`src/rtl/store_commit_buffer.sv`:
```
// Store commit buffer: holds committed stores in a circular queue and drains
// them one at a time into the data memory write port. Speculative loads are
// checked against every queued store; a full-word match is forwarded and a
// partial (byte/half) match asks the load to stall.
module store_commit_buffer #(
  parameter int DEPTH = 4,
  parameter int AW    = 32
) (
  input  logic                         clk,
  input  logic                         reset,
  // ROB commit-store handshake
  input  logic                         st_valid,
  output logic                         st_ready,
  input  logic [AW-1:0]                st_addr,
  input  logic [2:0]                   st_funct3,
  input  logic [31:0]                  st_data,
  // data memory write port
  output logic                         mem_we,
  output logic [AW-1:0]                mem_addr,
  output logic [2:0]                   mem_funct3,
  output logic [31:0]                  mem_wdata,
  input  logic                         mem_ready,
  // speculative load lookup
  input  logic                         ld_valid,
  input  logic [AW-1:0]                ld_addr,
  input  logic [2:0]                   ld_funct3,
  output logic                         fwd_hit,
  output logic [31:0]                  fwd_data,
  output logic                         ld_stall,
  // occupancy
  output logic                         empty,
  output logic [$clog2(DEPTH+1)-1:0]   count
);

  localparam int PW = $clog2(DEPTH);
  localparam int CW = $clog2(DEPTH+1);
  localparam logic [CW-1:0] FULL_C = CW'(DEPTH);

  localparam logic [2:0] F3_SB  = 3'b000;
  localparam logic [2:0] F3_SH  = 3'b001;
  localparam logic [2:0] F3_SW  = 3'b010;
  localparam logic [2:0] F3_LBU = 3'b100;
  localparam logic [2:0] F3_LHU = 3'b101;

  typedef enum logic {S_IDLE, S_WRITE} state_t;

  // Entry storage (never reset; validity comes from head/count)
  logic [AW-1:0] r_ent_addr [DEPTH];
  logic [2:0]    r_ent_f3   [DEPTH];
  logic [31:0]   r_ent_data [DEPTH];

  logic [PW-1:0] r_head;
  logic [PW-1:0] r_tail;
  logic [CW-1:0] r_count;
  state_t        r_state;
  state_t        w_state_next;
  logic [CW-1:0] w_count_next;

  logic          w_legal;
  logic          w_enq;
  logic          w_retire;

  logic [PW-1:0]    w_age [DEPTH];
  logic [DEPTH-1:0] w_match;
  logic             w_found;
  logic [PW-1:0]    w_best_idx;
  logic [PW-1:0]    w_best_age;
  logic [31:0]      w_best_word;

  assign st_ready = (r_count < FULL_C);
  assign empty    = (r_count == '0);
  assign count    = r_count;

  // Unknown store widths complete the handshake but never occupy a slot.
  assign w_legal  = (st_funct3 == F3_SB) || (st_funct3 == F3_SH) || (st_funct3 == F3_SW);
  assign w_enq    = st_valid && st_ready && w_legal;
  assign w_retire = (r_state == S_WRITE) && mem_ready;

  // Occupancy update: simultaneous enqueue and retire cancel out
  always_comb begin
    w_count_next = r_count;
    if (w_enq && !w_retire)
      w_count_next = r_count + CW'(1);
    else if (!w_enq && w_retire)
      w_count_next = r_count - CW'(1);
  end

  // Pointer and counter registers
  always_ff @(posedge clk) begin
    if (reset) begin
      r_head  <= '0;
      r_tail  <= '0;
      r_count <= '0;
    end else begin
      r_count <= w_count_next;
      if (w_enq)
        r_tail <= r_tail + PW'(1);
      if (w_retire)
        r_head <= r_head + PW'(1);
    end
  end

  // Entry write at the tail slot
  always_ff @(posedge clk) begin
    if (w_enq && !reset) begin
      r_ent_addr[r_tail] <= st_addr;
      r_ent_f3[r_tail]   <= st_funct3;
      r_ent_data[r_tail] <= st_data;
    end
  end

  // FSM state register
  always_ff @(posedge clk) begin
    if (reset)
      r_state <= S_IDLE;
    else
      r_state <= w_state_next;
  end

  // FSM next state and memory port drive; head entry is presented while writing
  always_comb begin
    w_state_next = r_state;
    mem_we       = 1'b0;
    mem_addr     = '0;
    mem_funct3   = '0;
    mem_wdata    = '0;
    case (r_state)
      S_IDLE: begin
        if (w_count_next != '0)
          w_state_next = S_WRITE;
      end
      S_WRITE: begin
        mem_we     = 1'b1;
        mem_addr   = r_ent_addr[r_head];
        mem_funct3 = r_ent_f3[r_head];
        mem_wdata  = r_ent_data[r_head];
        if (w_count_next == '0)
          w_state_next = S_IDLE;
      end
      default: w_state_next = S_IDLE;
    endcase
  end

  // Per-slot age (0 = head/oldest) and address match against occupied slots.
  // Uses the registered count, so a store entering this cycle is not seen.
  genvar gi;
  generate
    for (gi = 0; gi < DEPTH; gi++) begin : g_slot
      assign w_age[gi]   = PW'(gi) - r_head;
      assign w_match[gi] = (CW'(w_age[gi]) < r_count) && (r_ent_addr[gi] == ld_addr);
    end
  endgenerate

  // Pick the youngest matching slot
  always_comb begin
    w_found    = 1'b0;
    w_best_idx = '0;
    w_best_age = '0;
    for (int i = 0; i < DEPTH; i++) begin
      if (w_match[i] && (!w_found || (w_age[i] > w_best_age))) begin
        w_found    = 1'b1;
        w_best_idx = PW'(i);
        w_best_age = w_age[i];
      end
    end
  end

  assign w_best_word = r_ent_data[w_best_idx];

  // Forward a full-word match formatted by load width; partial matches stall
  always_comb begin
    fwd_hit  = 1'b0;
    fwd_data = '0;
    ld_stall = 1'b0;
    if (ld_valid && w_found) begin
      if (r_ent_f3[w_best_idx] == F3_SW) begin
        case (ld_funct3)
          F3_SB: begin
            fwd_hit  = 1'b1;
            fwd_data = {{24{w_best_word[7]}}, w_best_word[7:0]};
          end
          F3_SH: begin
            fwd_hit  = 1'b1;
            fwd_data = {{16{w_best_word[15]}}, w_best_word[15:0]};
          end
          F3_SW: begin
            fwd_hit  = 1'b1;
            fwd_data = w_best_word;
          end
          F3_LBU: begin
            fwd_hit  = 1'b1;
            fwd_data = {24'h0, w_best_word[7:0]};
          end
          F3_LHU: begin
            fwd_hit  = 1'b1;
            fwd_data = {16'h0, w_best_word[15:0]};
          end
          default: begin
            fwd_hit  = 1'b0;
            fwd_data = '0;
          end
        endcase
      end else begin
        ld_stall = 1'b1;
      end
    end
  end

endmodule
```
`config.mk`:
```
export PLATFORM = asap7
export DESIGN_NAME = store_commit_buffer
export DESIGN_NICKNAME = d
export VERILOG_FILES = /design/src/rtl/store_commit_buffer.sv
export SDC_FILE = /design/constraint.sdc
export NUM_CORES = 1
export LEC_CHECK = 0
export BUFFER_PORTS_ARGS = -buffer_cell BUFx3_ASAP7_75t_R
export CORE_MARGIN = 1
export CORE_UTILIZATION = 40
export CORNER = WC
export DETAILED_ROUTE_END_ITERATION = 12
export SYNTH_ARGS = -nofsm -noshare
export SYNTH_HDL_FRONTEND = slang
export SYNTH_SLANG_ARGS = --single-unit
```
`constraint.sdc`:
```
# times in ps, capacitances in fF
create_clock -name clk -period 1000 [get_ports clk]
set_clock_uncertainty 10 [all_clocks]
set_input_delay 200 -clock clk [delete_from_list [all_inputs] [get_ports clk]]
set_output_delay 200 -clock clk [all_outputs]
set_load 5 [all_outputs]
```
==> qor.yml, run 1 <==
run_status:
  status: "finished with violations"
  violations: "setup timing"
hold_path:
  hp-class: "register to register"
yosys:
  yosysTopAreaCell: "DFFHQNx1"
  syn_avg_cell_area_um2: 0.123
  ys_ff_latch: 278
  async_flop_share: 0
  synth.distinct_cells: 37
  syn_area_um2: 254
  yosysMostFrequentCell: "NOR2x1"
  postSynthCellCount: 2062
  netlist.area_leader.share: 0.319
  yosys-top-cells-area: "DFFHQNx1 (32%), NOR2x1 (10%), AO21x1 (9.8%)"
  synthesis.nets: 2169
  synth-main-ff-cell: "DFFHQNx1"
  synth.cells.most_frequent: "NOR2x1 (296), AO21x1 (286), DFFHQNx1 (278)"
  ys.warnings.count: 1
  synth-seq-area-share: 0.319
timing:
  fmax_mhz: 919
  tightest_slew_ps: 248
  setup_viol: 34
  slew_violations: 0
  final.setup.worst_slack_ps: -88.3
  hold_ws_ps: 70.7
  fin_crit_sh: 1.09
  finalHoldViolations: 0
  min_period_ps: 1088
  rsz0062_at_grt: "yes"
  slew_headroom: 0.226
cells_and_area:
  layout-drive-gt1-share: 0.388
  nNetsFinal: 2418
  n_antenna_cell: 0
  stdcell_area_um2: 293
  fin_util: 0.464
  area_growth_syn_to_layout_pct: 15.4
global_route:
  grt_use_m4: 0.0303
  top_usage_layer: "M2"
  grt_pass1_vias: 17200
  grt_util_m2: 0.252
  grt.total_usage: 0.111
  overflow: 0
  grt_max_degree: 77
  m3_usage: 0.231
  grt_pass1_wl_mm: 10.2
placement:
  gp_congestion: 0.655
  dpl-instance-area_um2: 281
  port_buffers: 213
  dpl.hpwl_mm: 5.19
clock_network:
  cts_tree: "built"
  cts_root_buf: "BUFx8"
  htree_num_levels: 1
  insertion_delay_ps: 129
  cts_buffers: 19
  path_clk_slew_ps: 23
  cts.path.max_buffers: 3
  hold_buffers: 0
  cts_sinks: 278
worst_setup_path:
  start_kind: "register"
  crit_path_max_fanout: 24
  cp.required_ps: 790
  cp-end-kind: "primary output"
  cp.arrival_ps: 878
  crit_type: "register to primary output"
floorplan:
  die_area_um2: 740
  die_y_um: 27.2
  initial_core_util: 0.402
  ios: 214
  core_area_um2: 632
  row_count: 93
  die_w_um: 27.2
drt:
  avgViaCountPerCell: 7.66
  drt-total-wl_mm: 7.10
  vias: 19600
  drc: 0
  dr.pass1.iters: 4
  drt_iter0_drc: 474
  detail_route.wl_per_cell_um: 2.78
  ant_nets: 0
flow_run:
  maxCapViolCount: 0
power:
  p_leak_uw: 3.84
  totalPowerFinal_uw: 1300
  ir_worst_vdd_v: 0.00145
  powerDensity_nw_per_um2: 4440
==> power by group <==
part	internal, µW	switching (µW)	total [µW]
logic	325	252	579
clock network	125	102	227
registers	400	96.6	497
==> layout make-up <==
| class | count | area, µm² |
|---|---|---|
| Inverter | 187 | 8.24 |
| Clock inverter | 7 | 0.802 |
| Fill cell | 3169 | 339 |
| Timing Repair Buffer | 404 | 37.7 |
| Sequential cell | 278 | 81.1 |
| Clock buffer | 27 | 7.35 |
| Tap cell | 233 | 6.79 |
| Multi-Input combinational cell | 1421 | 151 |
==> per-stage QoR <==
stage	TNS (ps)	setup WS, ps	instances
after floorplan	-832	-32.4	2062
after global placement	-2374	-75.4	2502
after detailed placement	-2593	-85.7	2502
after CTS	-2396	-80.5	2555
after global routing	-3135	-102	2557
final	-2655	-88.3	2557
==> routing by layer <==
| layer | vias to the layer above | wire length, µm |
|---|---|---|
| M6 | 2 | 0 |
| M3 | 1159 | 3440 |
| M2 | 10700 | 2700 |
| M1 | 7568 | - |
| M4 | 197 | 670 |
| M7 | - | 1 |
| M5 | 4 | 287 |
==> worst max-delay path, stage by stage (launching register included) <==
cell	delay (ps)
DFFHQNx1	105
AO22x1	54
OR5x1	67
OR3x1	54
OR5x1	84
AND4x1	37
OR5x1	96
BUFx3	42
OA22x2	39
AO21x1	36
BUFx10	45
OA31x2	45
BUFx6f	31
==> state kept, by name (all words and copies together), names as in the netlist, named ones only <==
signal	count
r_ent_addr	128
r_ent_data	128
r_ent_f3	12
count	3
r_head	2
r_tail	2
r_state	1
==> placed cells by master, fill, tap and decap left out, types with 74 or more instances in the layout <==
cell type	Yosys	final
AO21x1	286	286
INVx1	187	185
OA21x2	104	104
NOR2x1	296	296
NAND2x1	159	159
OA211x2	171	171
XOR2x2	74	74
DFFHQNx1	278	275
BUFx3	8	203
BUFx2	155	130
==> worst paths after layout <==
kind         slack (ps)                   startpoint  depth (start not counted)                       end
max                 -88  r_ent_addr[1][28]$_DFFE_PP_                         12              fwd_data[29]
min                  71     r_ent_f3[3][2]$_DFFE_PP_                          1  r_ent_f3[3][2]$_DFFE_PP_
max reg2reg         414           r_state$_SDFF_PP0_                          8        r_state$_SDFF_PP0_
min reg2reg          71     r_ent_f3[3][2]$_DFFE_PP_                          1  r_ent_f3[3][2]$_DFFE_PP_
==> cells by family after synthesis <==
logic type,synth area share
AO/OA/AOI/OAI,0.300
XOR/XNOR,0.0687
adder cells (fa/ha/maj),0.000516
buffers and inverters,0.0864
flip-flops,0.319
AND/OR/NAND/NOR,0.225
==> what timing repair did <==
action	CTS	global route
gates resized for setup	71	3
setup endpoints to repair	34	34
pin swaps	1	4
setup buffers	19	0
(Power assumes the default switching activity.)
==> run 2, diff against run 1 <==
--- a/config.mk
+++ b/config.mk
@@ -7,5 +7,4 @@
 export LEC_CHECK = 0
 export BUFFER_PORTS_ARGS = -buffer_cell BUFx3_ASAP7_75t_R
-export CORE_MARGIN = 1
 export CORE_UTILIZATION = 40
 export CORNER = WC
==> constraint.sdc (replaced) <==
# times in ps, capacitances in fF
create_clock -name clk -period 1000 [get_ports clk]
set_clock_uncertainty 10 [all_clocks]
set_input_delay 50 -clock clk [delete_from_list [all_inputs] [get_ports clk]]
set_output_delay 50 -clock clk [all_outputs]
set_load 5 [all_outputs]
==> qor.yml, run 2 (synthesized netlist as in run 1, its figures left out) <==
drt:
  avgViaCountPerCell: 7.71
  ant_nets: 0
  drc: 0
  drt_iter0_drc: 477
  vias: 20000
  detail_route.wl_per_cell_um: 2.77
  drt-total-wl_mm: 7.18
  dr.pass1.iters: 5
clock_network:
  htree_num_levels: 1
  cts_buffers: 18
  insertion_delay_ps: 127
  cts.path.max_buffers: 3
  path_clk_slew_ps: 23
  cts_root_buf: "BUFx8"
  cts_tree: "built"
  cts_sinks: 278
power:
  p_leak_uw: 3.58
  powerDensity_nw_per_um2: 4410
  ir_worst_vdd_v: 0.00128
worst_setup_path:
  cp_slowest_cell: "DFFHQNx1"
  cp.depth: 11
  r2r_cells: 7
  worst-r2r-setup-slack_ps: 393
  reg2reg_from: "count[2]$_SDFF_PP0_"
  crit_end: "fwd_data[30]"
  cp.arrival_ps: 920
  regToRegEndpoint: "r_ent_addr[1][12]$_DFFE_PP_"
  crit_type: "register to primary output"
  cp.required_ps: 940
  cp-end-kind: "primary output"
  crit_path_cell_trace: "XOR2x2 > AND4x1 > AND4x1 > AND2x2 > AO21x1 > AO32x2 > BUFx6f > OA31x2 > OA211x2 > OA31x2 > BUFx3"
  cp-startpoint: "r_ent_addr[0][3]$_DFFE_PP_"
  slowest_delay_ps: 124
  crit_path_max_fanout: 18
  start_kind: "register"
  crit_family: "compound AO/OA/AOI/OAI gates"
  cp_num_buf_inv: 2
cells_and_area:
  most-common-layout-cells: "NOR2x1 (296), AO21x1 (285), DFFHQNx1 (275), BUFx3 (218), BUFx2 (202)"
  final_common_cell: "NOR2x1"
  n_antenna_cell: 0
  reg.largest.list: "r_ent_addr x128, r_ent_data x128, r_ent_f3 x12"
  nNetsFinal: 2450
  area_growth_syn_to_layout_pct: 14.5
  fin_util: 0.461
  layout-drive-gt1-share: 0.397
  finalNonFillerCells: 2588
timing:
  setup_viol: 0
  fmax_mhz: 1020
  slew_violations: 0
  tns_ps: 0
  tightest_slew_ps: 310
  min_period_ps: 980
  finalHoldViolations: 0
  fin_crit_sh: 0.980
  rsz0062_at_grt: "no"
  slew_headroom: 0.0323
global_route:
  overflow: 0
  grt_max_degree: 84
  grt_pass1_vias: 17800
  grt_pass1_wl_mm: 10.5
  grt.total_usage: 0.113
placement:
  gp_congestion: 0.620
  dpl.hpwl_mm: 4.94
  port_buffers: 213
  place_inst: 2361
hold_path:
  hp-class: "input pin to register"
  min_from: "mem_ready"
floorplan:
  core_area_um2: 632
  ios: 214
  initial_core_util: 0.402
  die_y_um: 27.2
  die_area_um2: 740
  die_w_um: 27.2
  row_count: 93
run_status:
  status: "finished, final reports clean"
flow_run:
  maxCapViolCount: 0
==> run 2: cell count changes in the layout (fill, tap and decap cells not counted), sizes merged <==
cell   previous run  this run
BUF             431       464
INV             194       191
OA211           171       172
==> run 2: timing repair <==
action | CTS | global route
setup buffers | 4 | 6
gates cloned | 1 | 0
hold endpoints to repair | 274 | 15
resized for setup | 6 | 10
endpoints found under the setup margin | 33 | 24
pin swaps | 2 | 2
hold buffers | 178 | 6
==> run 2: report_power, final <==
| part | switching [µW] | total, µW | internal, µW |
|---|---|---|---|
| sequential | 101 | 501 | 400 |
| combinational | 246 | 567 | 319 |
| clock | 96.2 | 215 | 119 |
==> run 2: metal layers <==
layer	vias up	routed length (µm)	GRT usage
M5	2	238	0.0232
M4	165	662	0.0250
M7	-	0	0
M3	1213	3540	0.238
M6	0	1	0
M2	10900	2740	0.261
M1	7634	-	-
==> run 2: metrics by stage <==
stage | setup WS, ps | cell area [µm²] | power (µW) | hold slack (ps)
2_1_floorplan | 211 | 254 | 944 | 37.6
3_3_place_gp | 50.1 | 269 | 1050 | 66.5
3_5_place_dp | 38.5 | 269 | 1060 | 67.6
4_1_cts | 0.0225 | 290 | 1280 | 0.147
5_1_grt | 0.734 | 291 | 1320 | 0.00930
6_report | 20.1 | 291 | 1280 | 3.29
==> run 2: worst min path at each step <==
stage | to | slack [ps] | cells past startpoint
3_3_place_gp | count[2]$_SDFF_PP0_ | 66 | 2
3_5_place_dp | count[2]$_SDFF_PP0_ | 68 | 2
5_1_grt | r_ent_addr[0][8]$_DFFE_PP_ | 0.009 | 4
4_1_cts | r_ent_data[3][1]$_DFFE_PP_ | 0.1 | 4
2_1_floorplan | count[2]$_SDFF_PP0_ | 38 | 1
6_report | register | 3 | 4
==> run 2: worst register-to-register path: cells and delay by family, from the launching register on <==
family,cells,stage delay (ps)
buf+inv,2,147
flops,1,117
compound gates,1,39
simple gates,4,284
==> run 2: final cells by class <==
type / count / area (µm²)
Clock inverter: 4 / 0.379
Multi-Input combinational cell: 1422 / 151
Inverter: 187 / 8.25
Timing Repair Buffer: 436 / 36.0
Tap cell: 233 / 6.79
Clock buffer: 28 / 7.20
Sequential cell: 278 / 81.1
Fill cell: 3213 / 341
==> run 3, diff against run 2 <==
--- a/config.mk
+++ b/config.mk
@@ -6,8 +6,10 @@
 export NUM_CORES = 1
 export LEC_CHECK = 0
+export ABC_AREA = 1
 export BUFFER_PORTS_ARGS = -buffer_cell BUFx3_ASAP7_75t_R
 export CORE_UTILIZATION = 40
 export CORNER = WC
 export DETAILED_ROUTE_END_ITERATION = 12
+export RECOVER_POWER = 100
 export SYNTH_ARGS = -nofsm -noshare
 export SYNTH_HDL_FRONTEND = slang
==> constraint.sdc (replaced) <==
# times in ps, capacitances in fF
create_clock -name clk -period 1000 [get_ports clk]
set_clock_uncertainty 10 [all_clocks]
set_input_delay 100 -clock clk [delete_from_list [all_inputs] [get_ports clk]]
set_output_delay 100 -clock clk [all_outputs]
set_load 5 [all_outputs]
==> qor.yml, run 3 <==
cells_and_area:
  n_antenna_cell: 0
  most-common-layout-cells: "AO21x1 (558), NOR2x1 (402), DFFHQNx1 (260), BUFx3 (220), BUFx2 (157)"
  final_common_cell: "AO21x1"
  nNetsFinal: 2552
  reg.largest.list: "r_ent_addr x128, r_ent_data x128, r_ent_f3 x12"
  area_growth_syn_to_layout_pct: 15.2
  layout-drive-gt1-share: 0.303
  nFillCells: 3370
drt:
  detail_route.wl_per_cell_um: 2.73
  drc: 0
  vias: 20500
  dr.pass1.iters: 5
  drt-total-wl_mm: 7.35
  drt_iter0_drc: 413
  avgViaCountPerCell: 7.60
  ant_nets: 0
yosys:
  synth_compound_area_frac: 0.302
  synth-seq-area-share: 0.303
  ys.warnings.count: 1
  yosys-top-cells-area: "DFFHQNx1 (30%), AO21x1 (18%), NOR2x1 (13%)"
  async_flop_share: 0
  synthesis.nets: 2287
  yosysTopAreaCell: "DFFHQNx1"
  synth-xor-area-share: 0.0961
  postSynthCellCount: 2180
  synth.cells.most_frequent: "AO21x1 (558), NOR2x1 (409), DFFHQNx1 (278)"
  syn_avg_cell_area_um2: 0.123
  synth_fa_ha_area_frac: 0
  synth.distinct_cells: 39
  yosys.area_share.simple: 0.235
  synth_comb_area_leader: "compound AO/OA/AOI/OAI gates"
  ys_ff_latch: 278
  syn_area_um2: 268
  yosysMostFrequentCell: "AO21x1"
  netlist.area_leader.share: 0.303
  synth-main-ff-cell: "DFFHQNx1"
power:
  powerDensity_nw_per_um2: 4340
  totalPowerFinal_uw: 1340
  p_leak_uw: 3.83
  ir_worst_vdd_v: 0.00135
floorplan:
  die_area_um2: 777
  ios: 214
  die_y_um: 27.9
  initial_core_util: 0.405
  row_count: 95
  die_w_um: 27.9
  core_area_um2: 662
timing:
  tns_ps: 0
  finalHoldViolations: 0
  rsz0062_at_grt: "yes"
  tightest_slew_ps: 524
  slew_violations: 71
  fin_crit_sh: 0.979
  fmax_mhz: 1020
  min_period_ps: 979
  setup_viol: 0
  slew_headroom: -0.638
clock_network:
  cts_root_buf: "BUFx8"
  cts_sinks: 278
  cts_buffers: 19
  insertion_delay_ps: 128
  path_clk_slew_ps: 24
  cts.path.max_buffers: 3
  cts_tree: "built"
  htree_num_levels: 1
global_route:
  overflow: 0
  grt_pass1_wl_mm: 10.7
  grt_pass1_vias: 18100
  grt_max_degree: 95
  grt.total_usage: 0.111
worst_setup_path:
  crit_type: "register to primary output"
  r2r_cells: 8
  reg2reg_from: "r_state$_SDFF_PP0_"
  start_kind: "register"
  worst-r2r-setup-slack_ps: 292
  cp.arrival_ps: 869
  crit_path_max_fanout: 31
  cp.required_ps: 890
  regToRegEndpoint: "r_state$_SDFF_PP0_"
  cp-end-kind: "primary output"
hold_path:
  min_from: "reset"
  holdPathEnd: "count[2]$_SDFF_PP0_"
  min_delay_path_depth: 3
  hp-class: "input pin to register"
placement:
  gp_congestion: 0.613
  dpl.hpwl_mm: 5.24
  port_buffers: 213
run_status:
  status: "finished with violations"
  violations: "slew limit"
flow_run:
  maxCapViolCount: 0
==> run 3: changes by cell type after synthesis, moves of 45 or more <==
cell,change
AO21x1,+272
OA211x2,-167
OR4x1,-45
OA21x2,-79
AOI21x1,+125
INVx1,-130
NOR2x1,+113
==> run 3: power by group <==
part | switching [µW] | internal (µW)
registers | 85.8 | 376
clock network | 102 | 134
logic | 305 | 331
total | 493 | 842
==> run 3: layer usage <==
layer | GRT usage | up-vias | wire length [µm]
M2 | 0.255 | 11300 | 2820
M6 | 0 | 0 | 0
M7 | 0 | - | 0
M3 | 0.235 | 1161 | 3610
M1 | - | 7830 | -
M5 | 0.0196 | 0 | 210
M4 | 0.0263 | 156 | 710
==> run 3: logic make-up after synthesis <==
kind of cell,Yosys count
simple gates,684
compound gates,816
flops,278
xor+xnor,160
buf+inv,242
==> run 3: what timing repair did <==
action                     CTS  global route
hold endpoints to repair   266             0
hold buffers                67             0
setup buffers               34            70
gates cloned                 3             1
gates resized for setup     50            49
pin swaps                    5            31
setup endpoints to repair   33            33
==> run 3: metrics by stage <==
step / cells / cell area, µm² / hold WS [ps] / worst slack [ps] / utilization
2_1_floorplan: 2180 / 268 / 71.6 / 117 / -
6_report: 2695 / 308 / 9.87 / 21.0 / 0.466
4_1_cts: 2623 / 300 / 5.66 / 0.00294 / 0.454
3_3_place_gp: 2486 / 282 / 75.9 / 54.0 / 0.426
5_1_grt: 2695 / 308 / 6.27 / -22.2 / 0.466
3_5_place_dp: 2486 / 282 / 75.6 / 48.3 / 0.426
==> run 3: layout make-up <==
| class | count | area (µm²) | share of cell area |
|---|---|---|---|
| Multi-Input combinational cell | 1660 | 170 | 0.552 |
| Sequential cell | 278 | 81.4 | 0.264 |
| Timing Repair Buffer | 421 | 37.9 | 0.123 |
| Clock buffer | 26 | 7.79 | 0.0252 |
| Tap cell | 238 | 6.94 | 0.0225 |
| Inverter | 65 | 3.11 | 0.0101 |
| Clock inverter | 7 | 1.17 | 0.00378 |
==> run 3: worst max path at each step <==
stage                                 from      endpoint  slack, ps  cells past startpoint
2_1_floorplan          count[2]$_SDFF_PP0_  fwd_data[19]        117                     18
3_3_place_gp                   ld_addr[26]  fwd_data[14]         54                     20
3_5_place_dp           count[1]$_SDFF_PP0_   fwd_data[8]         48                     18
4_1_cts        r_ent_addr[0][21]$_DFFE_PP_  fwd_data[30]      0.003                     19
5_1_grt             r_head[1]$_SDFFE_PP0P_  fwd_data[30]        -22                     22
6_report        r_ent_addr[0][9]$_DFFE_PP_  fwd_data[30]         21                     17
==> run 3: worst max-delay path: stages (launching register included) <==
cell and delay [ps]:
DFFHQNx1 106, XOR2x2 61, NAND2x1 31, NOR2x1 23
NAND2x1 26, NOR2x1 24, NAND3x1 32, OAI21x1 34
NAND2x1 34, AOI21x1 30, OAI21x1 40, NAND2x2 42
NAND2x2 55, BUFx16f 55, AOI211x1 36, OAI21x1 26
AOI21x1 25, BUFx3 41
